File: config.mk
export PLATFORM = asap7
export DESIGN_NAME = alu_sched_flat
export DESIGN_NICKNAME = d
export VERILOG_FILES = /design/src/rtl/alu_sched_if.sv /design/src/rtl/alu_sched.sv /design/src/flat_wrapper.sv
export SDC_FILE = /design/constraint.sdc
export NUM_CORES = 1
export LEC_CHECK = 0
export BUFFER_PORTS_ARGS = -buffer_cell BUFx2_ASAP7_75t_R
export CAP_MARGIN = 5
export CORE_ASPECT_RATIO = 1.2
export CORE_UTILIZATION = 46
export CORNER = BC
export DETAILED_ROUTE_END_ITERATION = 6
export PLACE_DENSITY_LB_ADDON = 0.05
export REMOVE_ABC_BUFFERS = 1
export SLEW_MARGIN = 20
export SYNTH_ARGS = -nofsm -noshare
export SYNTH_HDL_FRONTEND = slang
export SYNTH_SLANG_ARGS = --single-unit
File: constraint.sdc
# times in ps, capacitances in fF
create_clock -name clk -period 640 [get_ports clk]
set_input_delay 64 -clock clk [delete_from_list [all_inputs] [get_ports clk]]
set_output_delay 64 -clock clk [all_outputs]
set_load 10 [all_outputs]
File: src/rtl/alu_sched_if.sv
// Request/response bus between requesters and the shared-ALU scheduler.
// Requesters and the response consumer sit on the master side; the scheduler sits on the slave side.
interface alu_sched_if #(
   parameter int NUM_REQ = 4
) ();
   logic [NUM_REQ-1:0]         req_valid;
   logic [2*NUM_REQ-1:0]       req_op;
   logic [36*NUM_REQ-1:0]      req_a;
   logic [36*NUM_REQ-1:0]      req_b;
   logic [NUM_REQ-1:0]         req_ready;
   logic                       resp_valid;
   logic                       resp_ready;
   logic [$clog2(NUM_REQ)-1:0] resp_id;
   logic [35:0]                resp_y;
   logic                       resp_error;

   modport master (
      output req_valid, req_op, req_a, req_b, resp_ready,
      input  req_ready, resp_valid, resp_id, resp_y, resp_error
   );

   modport slave (
      input  req_valid, req_op, req_a, req_b, resp_ready,
      output req_ready, resp_valid, resp_id, resp_y, resp_error
   );
endinterface

File: src/rtl/alu_sched.sv
// Round-robin scheduler sharing one 1-cycle ALU among NUM_REQ requesters, one op in flight.
// Result valid 2 edges after accept; requests wait (req_ready low) until the response handshakes.
module alu_sched #(
   parameter int NUM_REQ = 4,
   parameter int CNT_W   = 16
) (
   input  logic             clk,
   input  logic             reset,
   alu_sched_if.slave       bus,
   output logic [1:0]       alu_op,
   output logic [35:0]      alu_a,
   output logic [35:0]      alu_b,
   input  logic [35:0]      alu_y,
   input  logic             alu_error,
   output logic [CNT_W-1:0] op_count,
   output logic [CNT_W-1:0] err_count
);
   localparam int ID_W = $clog2(NUM_REQ);

   typedef enum logic [1:0] {IDLE, EXEC, CAPT, RESP} state_t;

   state_t            state;
   state_t            state_nxt;
   logic [ID_W-1:0]   last_grant;
   logic [ID_W-1:0]   grant_idx;
   logic [ID_W-1:0]   cand;
   logic              grant_any;
   logic [1:0]        sel_op;
   logic [35:0]       sel_a;
   logic [35:0]       sel_b;

   // Search begins one past the previous winner so every requester gets a turn.
   always_comb begin
      grant_idx = '0;
      grant_any = 1'b0;
      cand      = '0;
      for (int k = 1; k <= NUM_REQ; k++) begin
         cand = ID_W'((int'(last_grant) + k) % NUM_REQ);
         if (!grant_any && bus.req_valid[cand]) begin
            grant_any = 1'b1;
            grant_idx = cand;
         end
      end
   end

   always_comb begin
      sel_op = '0;
      sel_a  = '0;
      sel_b  = '0;
      for (int i = 0; i < NUM_REQ; i++) begin
         if (grant_idx == ID_W'(i)) begin
            sel_op = bus.req_op[2*i +: 2];
            sel_a  = bus.req_a[36*i +: 36];
            sel_b  = bus.req_b[36*i +: 36];
         end
      end
   end

   always_ff @(posedge clk or posedge reset) begin
      if (reset) state <= IDLE;
      else       state <= state_nxt;
   end

   always_comb begin
      state_nxt = state;
      case (state)
         IDLE:    if (grant_any) state_nxt = EXEC;
         EXEC:    state_nxt = CAPT;
         CAPT:    state_nxt = RESP;
         RESP:    if (bus.resp_ready) state_nxt = IDLE;
         default: state_nxt = IDLE;
      endcase
   end

   // Grant is gated by reset so nothing looks accepted while the block is held.
   always_comb begin
      bus.req_ready  = '0;
      bus.resp_valid = 1'b0;
      if (!reset && state == IDLE && grant_any)
         bus.req_ready = NUM_REQ'(1) << grant_idx;
      if (state == RESP)
         bus.resp_valid = 1'b1;
   end

   always_ff @(posedge clk or posedge reset) begin
      if (reset) begin
         alu_op         <= '0;
         alu_a          <= '0;
         alu_b          <= '0;
         bus.resp_id    <= '0;
         bus.resp_y     <= '0;
         bus.resp_error <= 1'b0;
         op_count       <= '0;
         err_count      <= '0;
         last_grant     <= ID_W'(NUM_REQ - 1);
      end else begin
         if (state == IDLE && grant_any) begin
            alu_op      <= sel_op;
            alu_a       <= sel_a;
            alu_b       <= sel_b;
            bus.resp_id <= grant_idx;
            last_grant  <= grant_idx;
         end
         if (state == CAPT) begin
            bus.resp_y     <= alu_y;
            bus.resp_error <= alu_error;
            op_count       <= op_count + CNT_W'(1);
            if (alu_error && err_count != '1)
               err_count <= err_count + CNT_W'(1);
         end
      end
   end
endmodule

File: src/flat_wrapper.sv
// flat-port wrapper written by rule: the top's interface ports become plain ports
module alu_sched_flat 
#(
   parameter int NUM_REQ = 4,
   parameter int CNT_W   = 16
)
  (clk, reset, alu_op, alu_a, alu_b, alu_y, alu_error, op_count, err_count, bus_req_valid, bus_req_op, bus_req_a, bus_req_b, bus_resp_ready, bus_req_ready, bus_resp_valid, bus_resp_id, bus_resp_y, bus_resp_error);
  alu_sched_if #(.NUM_REQ(NUM_REQ)) bus_i ();
  input  logic clk;
  input  logic reset;
  output logic [1:0] alu_op;
  output logic [35:0] alu_a;
  output logic [35:0] alu_b;
  input  logic [35:0] alu_y;
  input  logic alu_error;
  output logic [CNT_W-1:0] op_count;
  output logic [CNT_W-1:0] err_count;
  input wire logic [$bits(bus_i.req_valid)-1:0] bus_req_valid;
  input wire logic [$bits(bus_i.req_op)-1:0] bus_req_op;
  input wire logic [$bits(bus_i.req_a)-1:0] bus_req_a;
  input wire logic [$bits(bus_i.req_b)-1:0] bus_req_b;
  input wire logic [$bits(bus_i.resp_ready)-1:0] bus_resp_ready;
  output wire logic [$bits(bus_i.req_ready)-1:0] bus_req_ready;
  output wire logic [$bits(bus_i.resp_valid)-1:0] bus_resp_valid;
  output wire logic [$bits(bus_i.resp_id)-1:0] bus_resp_id;
  output wire logic [$bits(bus_i.resp_y)-1:0] bus_resp_y;
  output wire logic [$bits(bus_i.resp_error)-1:0] bus_resp_error;
  assign bus_i.req_valid = bus_req_valid;
  assign bus_i.req_op = bus_req_op;
  assign bus_i.req_a = bus_req_a;
  assign bus_i.req_b = bus_req_b;
  assign bus_i.resp_ready = bus_resp_ready;
  assign bus_req_ready = bus_i.req_ready;
  assign bus_resp_valid = bus_i.resp_valid;
  assign bus_resp_id = bus_i.resp_id;
  assign bus_resp_y = bus_i.resp_y;
  assign bus_resp_error = bus_i.resp_error;
  alu_sched #(.NUM_REQ(NUM_REQ), .CNT_W(CNT_W)) u_core (.clk(clk), .reset(reset), .bus(bus_i), .alu_op(alu_op), .alu_a(alu_a), .alu_b(alu_b), .alu_y(alu_y), .alu_error(alu_error), .op_count(op_count), .err_count(err_count));
endmodule
Word-level counts from Yosys, hierarchy flattened
Cells that the tools add are included.
Cells by class
  add/sub/neg operators: 6
  order comparisons: 4
  eq/ne operators: 9
  shifts and indexed selects: 1
  multiplexer cells: 33
  reductions and logical operators: 15
Operator list (number)
  $mux W36: 8
  $add A16 B1 Y16 const B: 2
  $mux W2: 10
  $ne A16 B16 Y1 const B: 1
  $lt A2 B3 Y1 const B: 4
  $mux W1: 9
  $bmux W1 S2: 4
  $eq A2 B2 Y1 const B: 4
  $pmux W2 S4: 1
  $logic_and A1 B1 Y1: 7
  $add A2 B1 Y2 const B: 2
  $add A2 B2 Y2 const B: 2
  $eq A2 B1 Y1 const B: 2
  $logic_not A1 Y1: 4
  $logic_not A2 Y1: 2
  $mux W4: 1
  $reduce_and A2 Y1: 2
  $shl A1 B2 Y4 const A: 1
  $ne A2 B1 Y1 const B: 1
  $ne A2 B2 Y1 const B: 1
Word-level totals
  register bits after elaboration: 149
  input port bits: 340
  output and inout bits: 150
  word-level logic and storage cells: 78

Depth between registers and ports, before layout
Gate-level depths: netlist (run 1).
  word-level depth: 18
  mapped depth: 10
  gate-level depth less buffers: 6

Worst setup path before layout (run 1)
No wires, ideal clock.
  path type: input-to-output
  start point: in reset
  end point: out bus_req_ready[0]
  data arrival time: 490.2 ps
  required time: 576.0 ps
  slack: 85.8 ps
  stages on the path: 3
  path buffers: 0
  cells stage by stage: INVx1 AND3x1 AND2x2
On the way
  longest elaborated chain between the ends: 4
RTL lines
  from (decl): RTL line flat_wrapper.sv:10  | input logic reset;
  $logic_not A1 Y1 (no source line)
  $logic_and A1 B1 Y1 (2 in series): RTL line alu_sched.sv:79  | if (!reset && state == IDLE && grant_any)
  $mux W4: RTL line alu_sched.sv:79
  to (decl): RTL line flat_wrapper.sv:23  | output wire logic [$bits(bus_i.req_ready)-1:0] bus_req_ready;
Every way passes these cells.

Final worst setup path (run 1)
  start point: reg u_core.last_grant[1]
  end point: out bus_req_ready[3]
On the way
  longest elaborated chain between the ends: 15
  elaborated cells between the ends (all ways): 29
  classes of those cells: add/sub (4); shift (1); mux (17); reduce/logical (7)
RTL lines
  from (decl): RTL line alu_sched.sv:24  | logic [ID_W-1:0] last_grant;
  from (signal assigned): RTL line alu_sched.sv:95  | last_grant <= ID_W'(NUM_REQ - 1);
  from (signal assigned): RTL line alu_sched.sv:102  | last_grant <= grant_idx;
  $add A2 B1 Y2: RTL line alu_sched.sv:38  | cand = ID_W'((int'(last_grant) + k) % NUM_REQ);
  $bmux W1 S2: RTL line alu_sched.sv:39  | if (!grant_any && bus.req_valid[cand]) begin
  $mux W1 (not written as such): RTL line alu_sched.sv:39
  $mux W1: RTL line alu_sched.sv:39
  $logic_not A1 Y1: RTL line alu_sched.sv:39
  $logic_and A1 B1 Y1: RTL line alu_sched.sv:39
  $mux W1: RTL line alu_sched.sv:39
  $logic_not A1 Y1: RTL line alu_sched.sv:39
  $logic_and A1 B1 Y1: RTL line alu_sched.sv:39
  $mux W1: RTL line alu_sched.sv:39
  $logic_not A1 Y1: RTL line alu_sched.sv:39
  $logic_and A1 B1 Y1: RTL line alu_sched.sv:39
  $mux W2 or $mux W1 (tied branches): RTL line alu_sched.sv:39
  $shl A1 B2 Y4 or $logic_and A1 B1 Y1 (tied branches): RTL line alu_sched.sv:80, alu_sched.sv:79
  $mux W4 *: RTL line alu_sched.sv:79
Every way passes the cells marked *; elsewhere a longest branch is shown, timed or not. The select of a mux whose other input is x is not followed.

==> qor.yml, run 1 <==
synth_xor_area_share_pct: 2.93
synth_top_cells_by_area: "DFFASRHQNx1 (42%), OA21x2 (15%), AOI22x1 (10%)"
synth_fa_ha_area_share_pct: 0
syn_area_sq_um: 133
worstSetupStartpointType: "flop"
p_per_area_mw_per_mm2: 15300
p_leak_nw: 91.5
slew_viol_final: 0
dp_cells: 1642
crit_path_cell_trace: "INVx2 -> OA211x2 -> NOR2x2 -> OA21x2 -> AND2x2 -> BUFx2"
yosysSeqAreaShare_pct: 42.5
initial_core_util_pct: 46.9
synth_comb_area_leader: "compound AO/OA/AOI/OAI gates"
synth_compound_area_share_pct: 37.9
layout-drive-gt1-share_pct: 51.8
slew_headroom_pct: 20.8
highest_layer: "M5"
finalSetupTns_ps: 0
rsz0062_at_grt: "false"
dieArea_sq_um: 361
grt_usage_pct: 13.7
worstHoldStart: "bus_resp_ready"
cts.sinks: 149
synth_ff_type: "DFFASRHQNx1"
drc: 0
clockBufferDepth: 2
outcome: "finished, final reports clean"
synth.distinct_cells: 28
numCtsBuffers: 17
final_core_util_pct: 63.2
area_growth_pct: 34.8
yosysMostFrequentCell: "OA21x2"
wl_per_cell_um: 2.48
ctsRootBufferMaster: "BUFx4"
overflow: 0
r2r_setup_slack_ps: 306
cts_setup_buffers: 0
ir_drop_v: 0.00485
num_rows: 68
yosys-top-cells-count: "OA21x2 (191), INVx1 (153), DFFASRHQNx1 (149)"
grt_max_degree: 104
die_x_um: 17.5
grt_pass1_wl_um: 6140
crit_fanout: 28
synth-simple-area-share_pct: 6.72
crit_path_start: "u_core.last_grant[1]"
fin_skew_ps: 3.60
crit_arrival_ps: 324
wirelength_m2_um: 1300
yosys.area.top_type: "DFFASRHQNx1"
cts_resized: 0
core_area_sq_um: 284
fmax_mhz: 2580
io_buffers: 489
period_minus_slack_ps: 388
cts_tree: "done"
drt_wl_total_um: 4150
die_h_um: 20.6
clock_latency_ps: 64
synthCells: 943
setup_viol: 0
ys_ff_latch: 149
worstSetupPathType: "flop to output port"
htreeDepth: 4
dpl.hpwl_um: 3150
fin_crit_sh_pct: 60.6
firstDrtPassIters: 4
final_cells: 1675
vias: 11800
worstPathRequired_ps: 576
slowest_stage: "DFFASRHQNx1"
hold_viol: 0
drtAntennaViolNets: 0
io_pins: 490
grt_pass1_vias: 11000
fin_nets: 1866
tightest_slew_ps: 254
hp-class: "input pin to flop"
yosys_warnings: 1
via_per_inst: 7.04
antenna_cells: 0
wl_m3_um: 1810
cp-end-kind: "output port"
worst_path_largest_cell_delay_ps: 63
crit_family: "compound AO/OA/AOI/OAI gates"
dr_wl_m4_um: 651
ctsHoldBuffers: 0
gp_congestion: 0.590
netlist.area_leader.share_pct: 42.5
maxCapViolCount: 0
path_buf_inv: 2
whs_ps: 10.0
avgSynthCellArea_sq_um: 0.141
nFillCells: 1654
clk_pin_slew_ps: 12
async_flop_share_pct: 100
reg2reg_from: "u_core.last_grant[1]"
drtIter0Drc: 153
## power by group
part / switching, mW / leakage [nW] / internal (mW)
combinational: 1.11 / 68.9 / 0.625
sequential: 0.0911 / 17.9 / 0.578
clock: 0.147 / 4.73 / 0.199
total: 1.34 / 91.5 / 1.40
## cell type report
cell class / count / area (sq um) / area share (%)
multi-input combinational: 556 / 63.4 / 35.4
sequential: 149 / 56.5 / 31.5
timing repair buffer: 498 / 36.8 / 20.5
inverter: 155 / 6.84 / 3.82
tie: 149 / 6.52 / 3.64
clock buffer: 23 / 4.39 / 2.45
tap: 136 / 3.97 / 2.21
clock inverter: 9 / 0.802 / 0.447
## flip-flops by register name, summed over array words and instances, names as in the netlist
name and cells:
u_core.alu_a 36, u_core.alu_b 36, u_core.bus.resp_y 36, u_core.err_count 16, u_core.op_count 16, u_core.alu_op 2, u_core.bus.resp_id 2, u_core.last_grant 2
u_core.state 2, u_core.bus.resp_error 1
## logic make-up (layout without fill, tap and decap cells)
family                 after synthesis  after routing
AND/OR/NAND/NOR                     99             99
other                                1            149
AO/OA/AOI/OAI                      433            433
XOR/XNOR                            24             24
buffers and inverters              237            685
flip-flops                         149            149
## per-layer routing
metal | track usage [%] | vias to the layer above
M1 | - | 4314
M2 | 28.1 | 6206
M3 | 24.1 | 995
M4 | 8.36 | 280
M5 | 7.77 | 0
M6 | 0 | 0
M7 | 0 | -
## stage by stage
| step | cell area (sq um) | setup WS, ps | power (mW) |
|---|---|---|---|
| 6_report | 179 | 252 | 2.75 |
| 5_1_grt | 179 | 241 | 2.82 |
| 4_1_cts | 179 | 254 | 2.74 |
| 3_5_place_dp | 174 | 258 | 2.40 |
| 3_3_place_gp | 174 | 257 | 2.39 |
| 2_1_floorplan | 133 | -32.3 | 2.09 |
## cells in the final DEF, fill, tap and decap left out, types with 4 or more instances in the layout
| master | synthesis | final |
|---|---|---|
| BUFx2 | 69 | 491 |
| OA21x2 | 191 | 191 |
| INVx1 | 153 | 152 |
| DFFASRHQNx1 | 149 | 149 |
| TIEHIx1 | 1 | 149 |
| AOI22x1 | 94 | 94 |
| AO21x1 | 57 | 57 |
| AOI21x1 | 52 | 52 |
| OR3x1 | 48 | 48 |
| AO222x2 | 27 | 27 |
| XNOR2x2 | 21 | 21 |
| BUFx10 | 0 | 16 |
| AND2x2 | 13 | 13 |
| OR4x1 | 11 | 11 |
| OAI21x1 | 8 | 8 |
| OR2x2 | 7 | 7 |
| NOR2x1 | 7 | 6 |
| BUFx3 | 8 | 6 |
| NAND2x1 | 5 | 4 |
| OR5x1 | 4 | 4 |
| INVx4 | 0 | 4 |
## path summary, 6_finish.rpt
path / cells after the start / to
worst max-delay path: 6 / bus_req_ready[3]
worst min register to register: 1 / u_core.alu_b[7]
min in group asynchronous: 2 / u_core.op_count[11]
max in group asynchronous: 3 / u_core.bus.resp_y[2]
worst min-delay path: 2 / u_core.state[1]
worst max register to register: 7 / u_core.alu_b[7]
## worst register-to-register path: stages (launching register included)
cell         delay (ps)
DFFASRHQNx1          63
INVx2                13
OA211x2              41
NOR2x2               33
BUFx3                57
AOI21x1              75
OA21x2               25
AOI22x1              10
Note: power is estimated with default switching activity, not from simulation.
==> inputs of run 2 (changes only) <==
CORE_UTILIZATION = 44   (was 46)
clock period = 350 ps   (was 640 ps; I/O delays follow)
==> run 2 against run 1 <==
Die area is 4.1% higher; via count is 12% higher; sequential power is 84% higher; worst hold slack worse by 7.7 ps; flip-flop and latch count stayed put; register-to-register slack worse by 280 ps; sequential share of layout area is 2.9 points lower; first-iteration DRC count is 87% higher; clock power is 77% higher; wire length is 7.5% higher; largest power group unchanged.
==> qor.yml, run 2 (synthesized netlist as in run 1, its figures left out) <==
io_pins: 490  # unchanged
drc: 0  # unchanged
cp-end-kind: "output port"
worstPathRequired_ps: 315  # -261 ps
cts_tree: "done"
layout_commonest_cell: "BUFx2"
crit_fanout: 12  # -57%
min_to: "u_core.bus.resp_y[21]"
io_buffers: 489  # unchanged
dpl.hpwl_um: 3210  # +1.9%
die_h_um: 21.0  # +2.0%
clk_pin_slew_ps: 14  # +2 ps
r2r_setup_slack_ps: 27  # -279 ps
hold_viol: 0  # unchanged
fin_nets: 2108  # +13%
grt_max_degree: 97  # -6.7%
rr_worst_depth: 9  # +2
num_rows: 70  # +2.9%
numCtsBuffers: 17  # unchanged
period_minus_slack_ps: 341
cts_resized: 0  # unchanged
whs_ps: 2.36  # -7.67 ps
dieArea_sq_um: 376  # +4.1%
nFillCells: 1692  # +2.3%
fin_crit_sh_pct: 97.3
crit_family: "simple AND/OR/NAND/NOR gates"
ctsRootBufferMaster: "BUFx4"
final_cells: 1921  # +15%
cts.sinks: 149  # unchanged
crit_arrival_ps: 306  # -18 ps
fmax_mhz: 2940
design_area_sq_um: 198  # +10%
overflow: 0  # unchanged
grt_usage_pct: 13.9  # +0.23 points
hp-class: "input pin to flop"
maxCapViolCount: 0  # unchanged
crit_path_cell_trace: "NAND2x1 -> OA211x2 -> OR2x2 -> AND3x2 -> AND2x2 -> BUFx2"
worst_path_largest_cell_delay_ps: 59  # -4 ps
slew_headroom_pct: 45.5  # +25 points
drtIter0Drc: 286  # +87%
slowest_stage: "DFFASRHQNx1"
p_leak_nw: 104  # +13%
grt_pass1_vias: 12400  # +12%
via_per_inst: 6.85  # -2.8%
initial_core_util_pct: 44.5  # -2.4 points
final_core_util_pct: 66.1  # +2.9 points
fin_skew_ps: 4.44  # +0.831 ps
drtAntennaViolNets: 0  # unchanged
reg_top3: "u_core.alu_a (36), u_core.alu_b (36), u_core.bus.resp_y (36)"
drt_wl_total_um: 4460  # +7.5%
clockBufferDepth: 2  # unchanged
worstHoldStart: "alu_y[21]"
core_area_sq_um: 299  # +5.5%
ir_drop_v: 0.00954  # +97%
slew_viol_final: 0  # unchanged
reg2reg_from: "u_core.last_grant[0]"
hold_path_depth: 3  # +1
htreeDepth: 4  # unchanged
p_per_area_mw_per_mm2: 26700  # +74%
worstSetupStartpointType: "flop"
vias: 13200  # +12%
antenna_cells: 0  # unchanged
placed_area_sq_um: 175  # +0.86%
clock_latency_ps: 64  # about the same
most-common-layout-cells: "BUFx2 (720), OA21x2 (192), INVx1 (152)"
tightest_slew_ps: 174  # -79.3 ps
firstDrtPassIters: 4  # unchanged
wl_per_cell_um: 2.32  # -6.2%
layout-drive-gt1-share_pct: 58.3  # +6.5 points
rr_endpoint: "u_core.alu_b[15]"
grt_pass1_wl_um: 6580  # +7.2%
setup_viol: 0  # unchanged
path_buf_inv: 1  # -1
outcome: "finished, final reports clean"
gp_congestion: 0.604  # +2.3%
dp_cells: 1655  # +0.79%
rsz0062_at_grt: "false"
die_x_um: 17.9  # +2.0%
worstSetupPathType: "flop to output port"
area_growth_pct: 48.6
## run 2: cell count changes in the layout (fill, tap and decap cells not counted), sizes merged
cell,change
AO32,+1
BUF,+239
CKINVDC,+1
INV,-1
OA21,+1
OA211,+1
## run 2: metrics by stage
step | power [mW] | setup slack [ps] | setup TNS (ps)
finish | 5.28 | 9.43 | 0
global route | 5.42 | 2.79 | 0
CTS | 5.25 | 2.03 | 0
detailed placement | 4.40 | 66.2 | 0
global placement | 4.39 | 70.6 | 0
floorplan | 3.83 | -285 | -18827
## run 2: worst reg2reg max path, stage by stage (launching register included)
cell	delay (ps)
DFFASRHQNx1	59
NAND2x1	23
OA211x2	40
OR2x2	27
AND3x2	43
BUFx24	38
AOI22x1	33
BUFx2	20
AOI22x1	10
BUFx2	17
## run 2: layout make-up
cell class | instances | area [sq um] | share of cell area (%)
flip-flops and latches | 149 | 56.5 | 28.6
clock inverters | 9 | 1.02 | 0.517
clock buffers | 23 | 4.17 | 2.11
inverters | 155 | 6.84 | 3.46
well taps | 140 | 4.08 | 2.07
tie cells | 149 | 6.52 | 3.30
repair buffers | 737 | 54.7 | 27.7
multi-input cells | 559 | 63.8 | 32.3
## run 2: layer usage
layer  global-route usage (%)  share of wire, %  routed length, um
M7                          0                 0                  0
M6                          0                 0                  0
M5                       7.25               8.9                398
M4                       8.34                16                706
M3                       25.9                45               1990
M2                       27.7                31               1360
## run 2: worst max-delay path by stage
stage,from,endpoint,slack (ps),cells after the start
after floorplan,u_core.last_grant[1],bus_req_ready[3],-285,4
after global placement,u_core.last_grant[1],bus_req_ready[1],71,6
after detailed placement,u_core.last_grant[1],bus_req_ready[1],66,6
after CTS,u_core.last_grant[1],bus_req_ready[1],2,5
after global routing,u_core.last_grant[0],bus_req_ready[0],3,6
final,u_core.last_grant[0],bus_req_ready[0],9,6
## run 2: timing repair
item / CTS / global route
setup buffers: 0 / 3
pin swaps: 1 / 1
endpoints found under the setup margin: 1 / 1
gates cloned: 1 / 2
endpoints found under the hold margin: 73 / 14
hold buffers: 214 / 14
## run 2: report_power, final
| group | internal [mW] | leakage, nW | total (mW) | switching (mW) |
|---|---|---|---|---|
| clock | 0.342 | 4.49 | 0.613 | 0.271 |
| combinational | 1.34 | 81.5 | 3.44 | 2.09 |
| sequential | 1.06 | 17.9 | 1.23 | 0.171 |
==> inputs of run 3 (changes only) <==
ABC_AREA = 1   (was unset)
CORE_UTILIZATION = 46   (was 44)
==> run 3 against run 2 <==
Clock power increased by 8.3%; register-to-register slack got worse by 10 ps; via count increased by 11%; count of clock-buffer cells in the layout increased by 2; maximum frequency increased by 0.97%; area after synthesis up 26%; die area up 19%; core utilization down 0.40 points; global-route usage shrank 1.1 points; sequential share of layout area shrank 4.8 points; non-clock buffer count rose by 93; first-iteration DRC count shrank 11%.
==> qor.yml, run 3 <==
worstPathRequired_ps: 315  # about the same
htreeDepth: 4  # unchanged
grt_max_degree: 89  # -8.2%
dpl.hpwl_um: 3610  # +12%
yosys.area.top_type: "DFFASRHQNx1"
synth.distinct_cells: 31  # +11%
ctsRootBufferMaster: "BUFx4"
layout_commonest_cell: "BUFx2"
slew_headroom_pct: 30.9  # -15 points
p_per_area_mw_per_mm2: 34200  # +28%
whs_ps: 3.07  # +0.709 ps
fin_skew_ps: 4.34  # -0.0994 ps
hold_path_depth: 5  # +2
period_minus_slack_ps: 337  # -3.27 ps
most-common-layout-cells: "BUFx2 (774), NOR2x1 (202), NAND3x1 (162)"
firstDrtPassIters: 6  # +2
m3_usage_pct: 25.5  # -0.36 points
avgSynthCellArea_sq_um: 0.134  # -4.6%
worstSetupStartpointType: "flop"
drt_wl_total_um: 4730  # +6.1%
core_area_sq_um: 361  # +21%
cts.sinks: 149  # unchanged
crit_arrival_ps: 302  # -3 ps
fmax_mhz: 2960  # +0.97%
crit_fanout: 9  # -3
outcome: "finished, final reports clean"
cp-end-kind: "output port"
design_area_sq_um: 237  # +20%
tightest_slew_ps: 221  # +47.0 ps
clock_latency_ps: 64  # about the same
reg_top3: "u_core.alu_a (36), u_core.alu_b (36), u_core.bus.resp_y (36)"
rr_worst_depth: 15  # +6
syn_area_sq_um: 168  # +26%
grt_pass1_wl_um: 7260  # +10%
clockBufferDepth: 2  # unchanged
dieArea_sq_um: 446  # +19%
setup_viol: 0  # unchanged
num_rows: 77  # +10%
synth_ff_type: "DFFASRHQNx1"
nFillCells: 2099  # +24%
antenna_cells: 0  # unchanged
synthCells: 1249  # +32%
initial_core_util_pct: 46.5  # +2.0 points
clk_pin_slew_ps: 13  # about the same
hold_viol: 0  # unchanged
use_m2_pct: 26.0  # -1.7 points
ir_drop_v: 0.0201  # +110%
area_growth_pct: 41.4
ys_ff_latch: 149  # unchanged
fin_crit_sh_pct: 96.4  # -0.93 points
netlist.area_leader.share_pct: 33.6  # -8.8 points
maxCapViolCount: 0  # unchanged
cts_tree: "done"
worstSetupPathType: "flop to output port"
yosys_warnings: 1  # unchanged
p_leak_nw: 127  # +22%
layout-drive-gt1-share_pct: 42.3  # -16 points
wl_per_cell_um: 2.03  # -12%
yosys-top-cells-count: "NOR2x1 (203), NAND3x1 (162), INVx1 (161)"
hp-class: "input pin to flop"
slew_viol_final: 0  # unchanged
grt_usage_pct: 12.8  # -1.1 points
grt_pass1_vias: 14200  # +15%
gp_congestion: 0.588  # -2.6%
io_buffers: 489  # unchanged
placed_area_sq_um: 209  # +19%
die_h_um: 22.9  # +9.0%
die_x_um: 19.4  # +8.8%
async_flop_share_pct: 100  # unchanged
fin_nets: 2500  # +19%
vias: 14600  # +11%
top_usage_layer: "M2"
via_per_inst: 6.28  # -8.3%
drtAntennaViolNets: 0  # unchanged
synth_top_cells_by_area: "DFFASRHQNx1 (34%), NAND3x1 (15%), NOR2x1 (11%)"
overflow: 0  # unchanged
io_pins: 490  # unchanged
numCtsBuffers: 17  # unchanged
drtIter0Drc: 255  # -11%
grtUsagem4_pct: 6.17  # -2.2 points
yosysMostFrequentCell: "NOR2x1"
drc: 0  # unchanged
yosysSeqAreaShare_pct: 33.6  # -8.8 points
==> run 3: cell families after synthesis <==
group           Yosys count  synth area share [%]
simple gates            604                  39.1
buf+inv                 252                  10.6
xor+xnor                 22                  2.11
other cells               1                0.0260
compound gates          221                  14.5
flops                   149                  33.6
==> run 3: final timing paths <==
| kind | startpoint | endpoint | slack (ps) |
|---|---|---|---|
| max | u_core.last_grant[0] | bus_req_ready[3] | 13 |
| max in group asynchronous | reset | u_core.last_grant[0] | 239 |
| max reg2reg | u_core.last_grant[0] | u_core.alu_a[23] | 16 |
| min reg2reg | u_core.err_count[2] | u_core.err_count[2] | 41 |
| min | bus_req_b[18] | u_core.alu_b[18] | 3 |
| min in group asynchronous | reset | u_core.alu_b[6] | 8 |
==> run 3: power by group <==
part / switching, mW / internal, mW / total (mW) / leakage (nW)
registers: 0.153 / 1.07 / 1.22 / 17.4
clock network: 0.269 / 0.395 / 0.664 / 5.04
logic: 4.18 / 2.05 / 6.23 / 104
==> run 3: timing repair <==
item / 4_1_cts / 5_1_grt
pin swaps: 2 / 5
endpoints found under the hold margin: 128 / 1
setup buffers: 11 / 4
resized for setup: 6 / 14
cloned: 0 / 1
endpoints found under the setup margin: 4 / 20
hold buffers: 286 / 2
==> run 3: through the flow <==
stage	worst slack [ps]	setup TNS, ps	util (%)	instances	total power, mW
after global routing	-0.146	-0.146	65.7	2326	8.39
after floorplan	-598	-47975	-	1311	5.82
after global placement	38.6	0	57.7	1991	6.98
after detailed placement	34.0	0	57.7	1991	7.01
after CTS	0.651	0	65.4	2319	8.08
final	12.7	0	65.7	2326	8.12
==> run 3: worst max-delay path, cell delays in order, from the launching register on <==
cell and delay [ps]:
DFFASRHQNx1 46, BUFx6f 20, INVx8 9, NAND2x2 10, AOI21x1 15, NOR2x2 16, BUFx3 16, AOI211x1 19
NOR2x2 13, BUFx6f 16, NAND2x2 8, INVx4 6, AND3x1 18, BUFx4f 19
==> run 3: per-layer routing <==
metal | vias up | routed length (um) | share of wire [%]
M2 | 7631 | 1600 | 34
M1 | 5650 | - | -
M6 | 0 | 0 | 0
M3 | 1052 | 2240 | 47
M5 | 4 | 291 | 6.2
M7 | - | 0 | 0
M4 | 271 | 604 | 13
==> run 3: cell type report <==
type / instances / area (sq um) / share of cell area [%]
clock buffers: 25 / 4.84 / 2.04
flip-flops and latches: 149 / 56.5 / 23.8
multi-input cells: 847 / 93.7 / 39.5
inverters: 166 / 7.54 / 3.18
tie cells: 149 / 6.52 / 2.75
well taps: 154 / 4.49 / 1.89
clock inverters: 6 / 1.04 / 0.436
repair buffers: 830 / 62.8 / 26.4
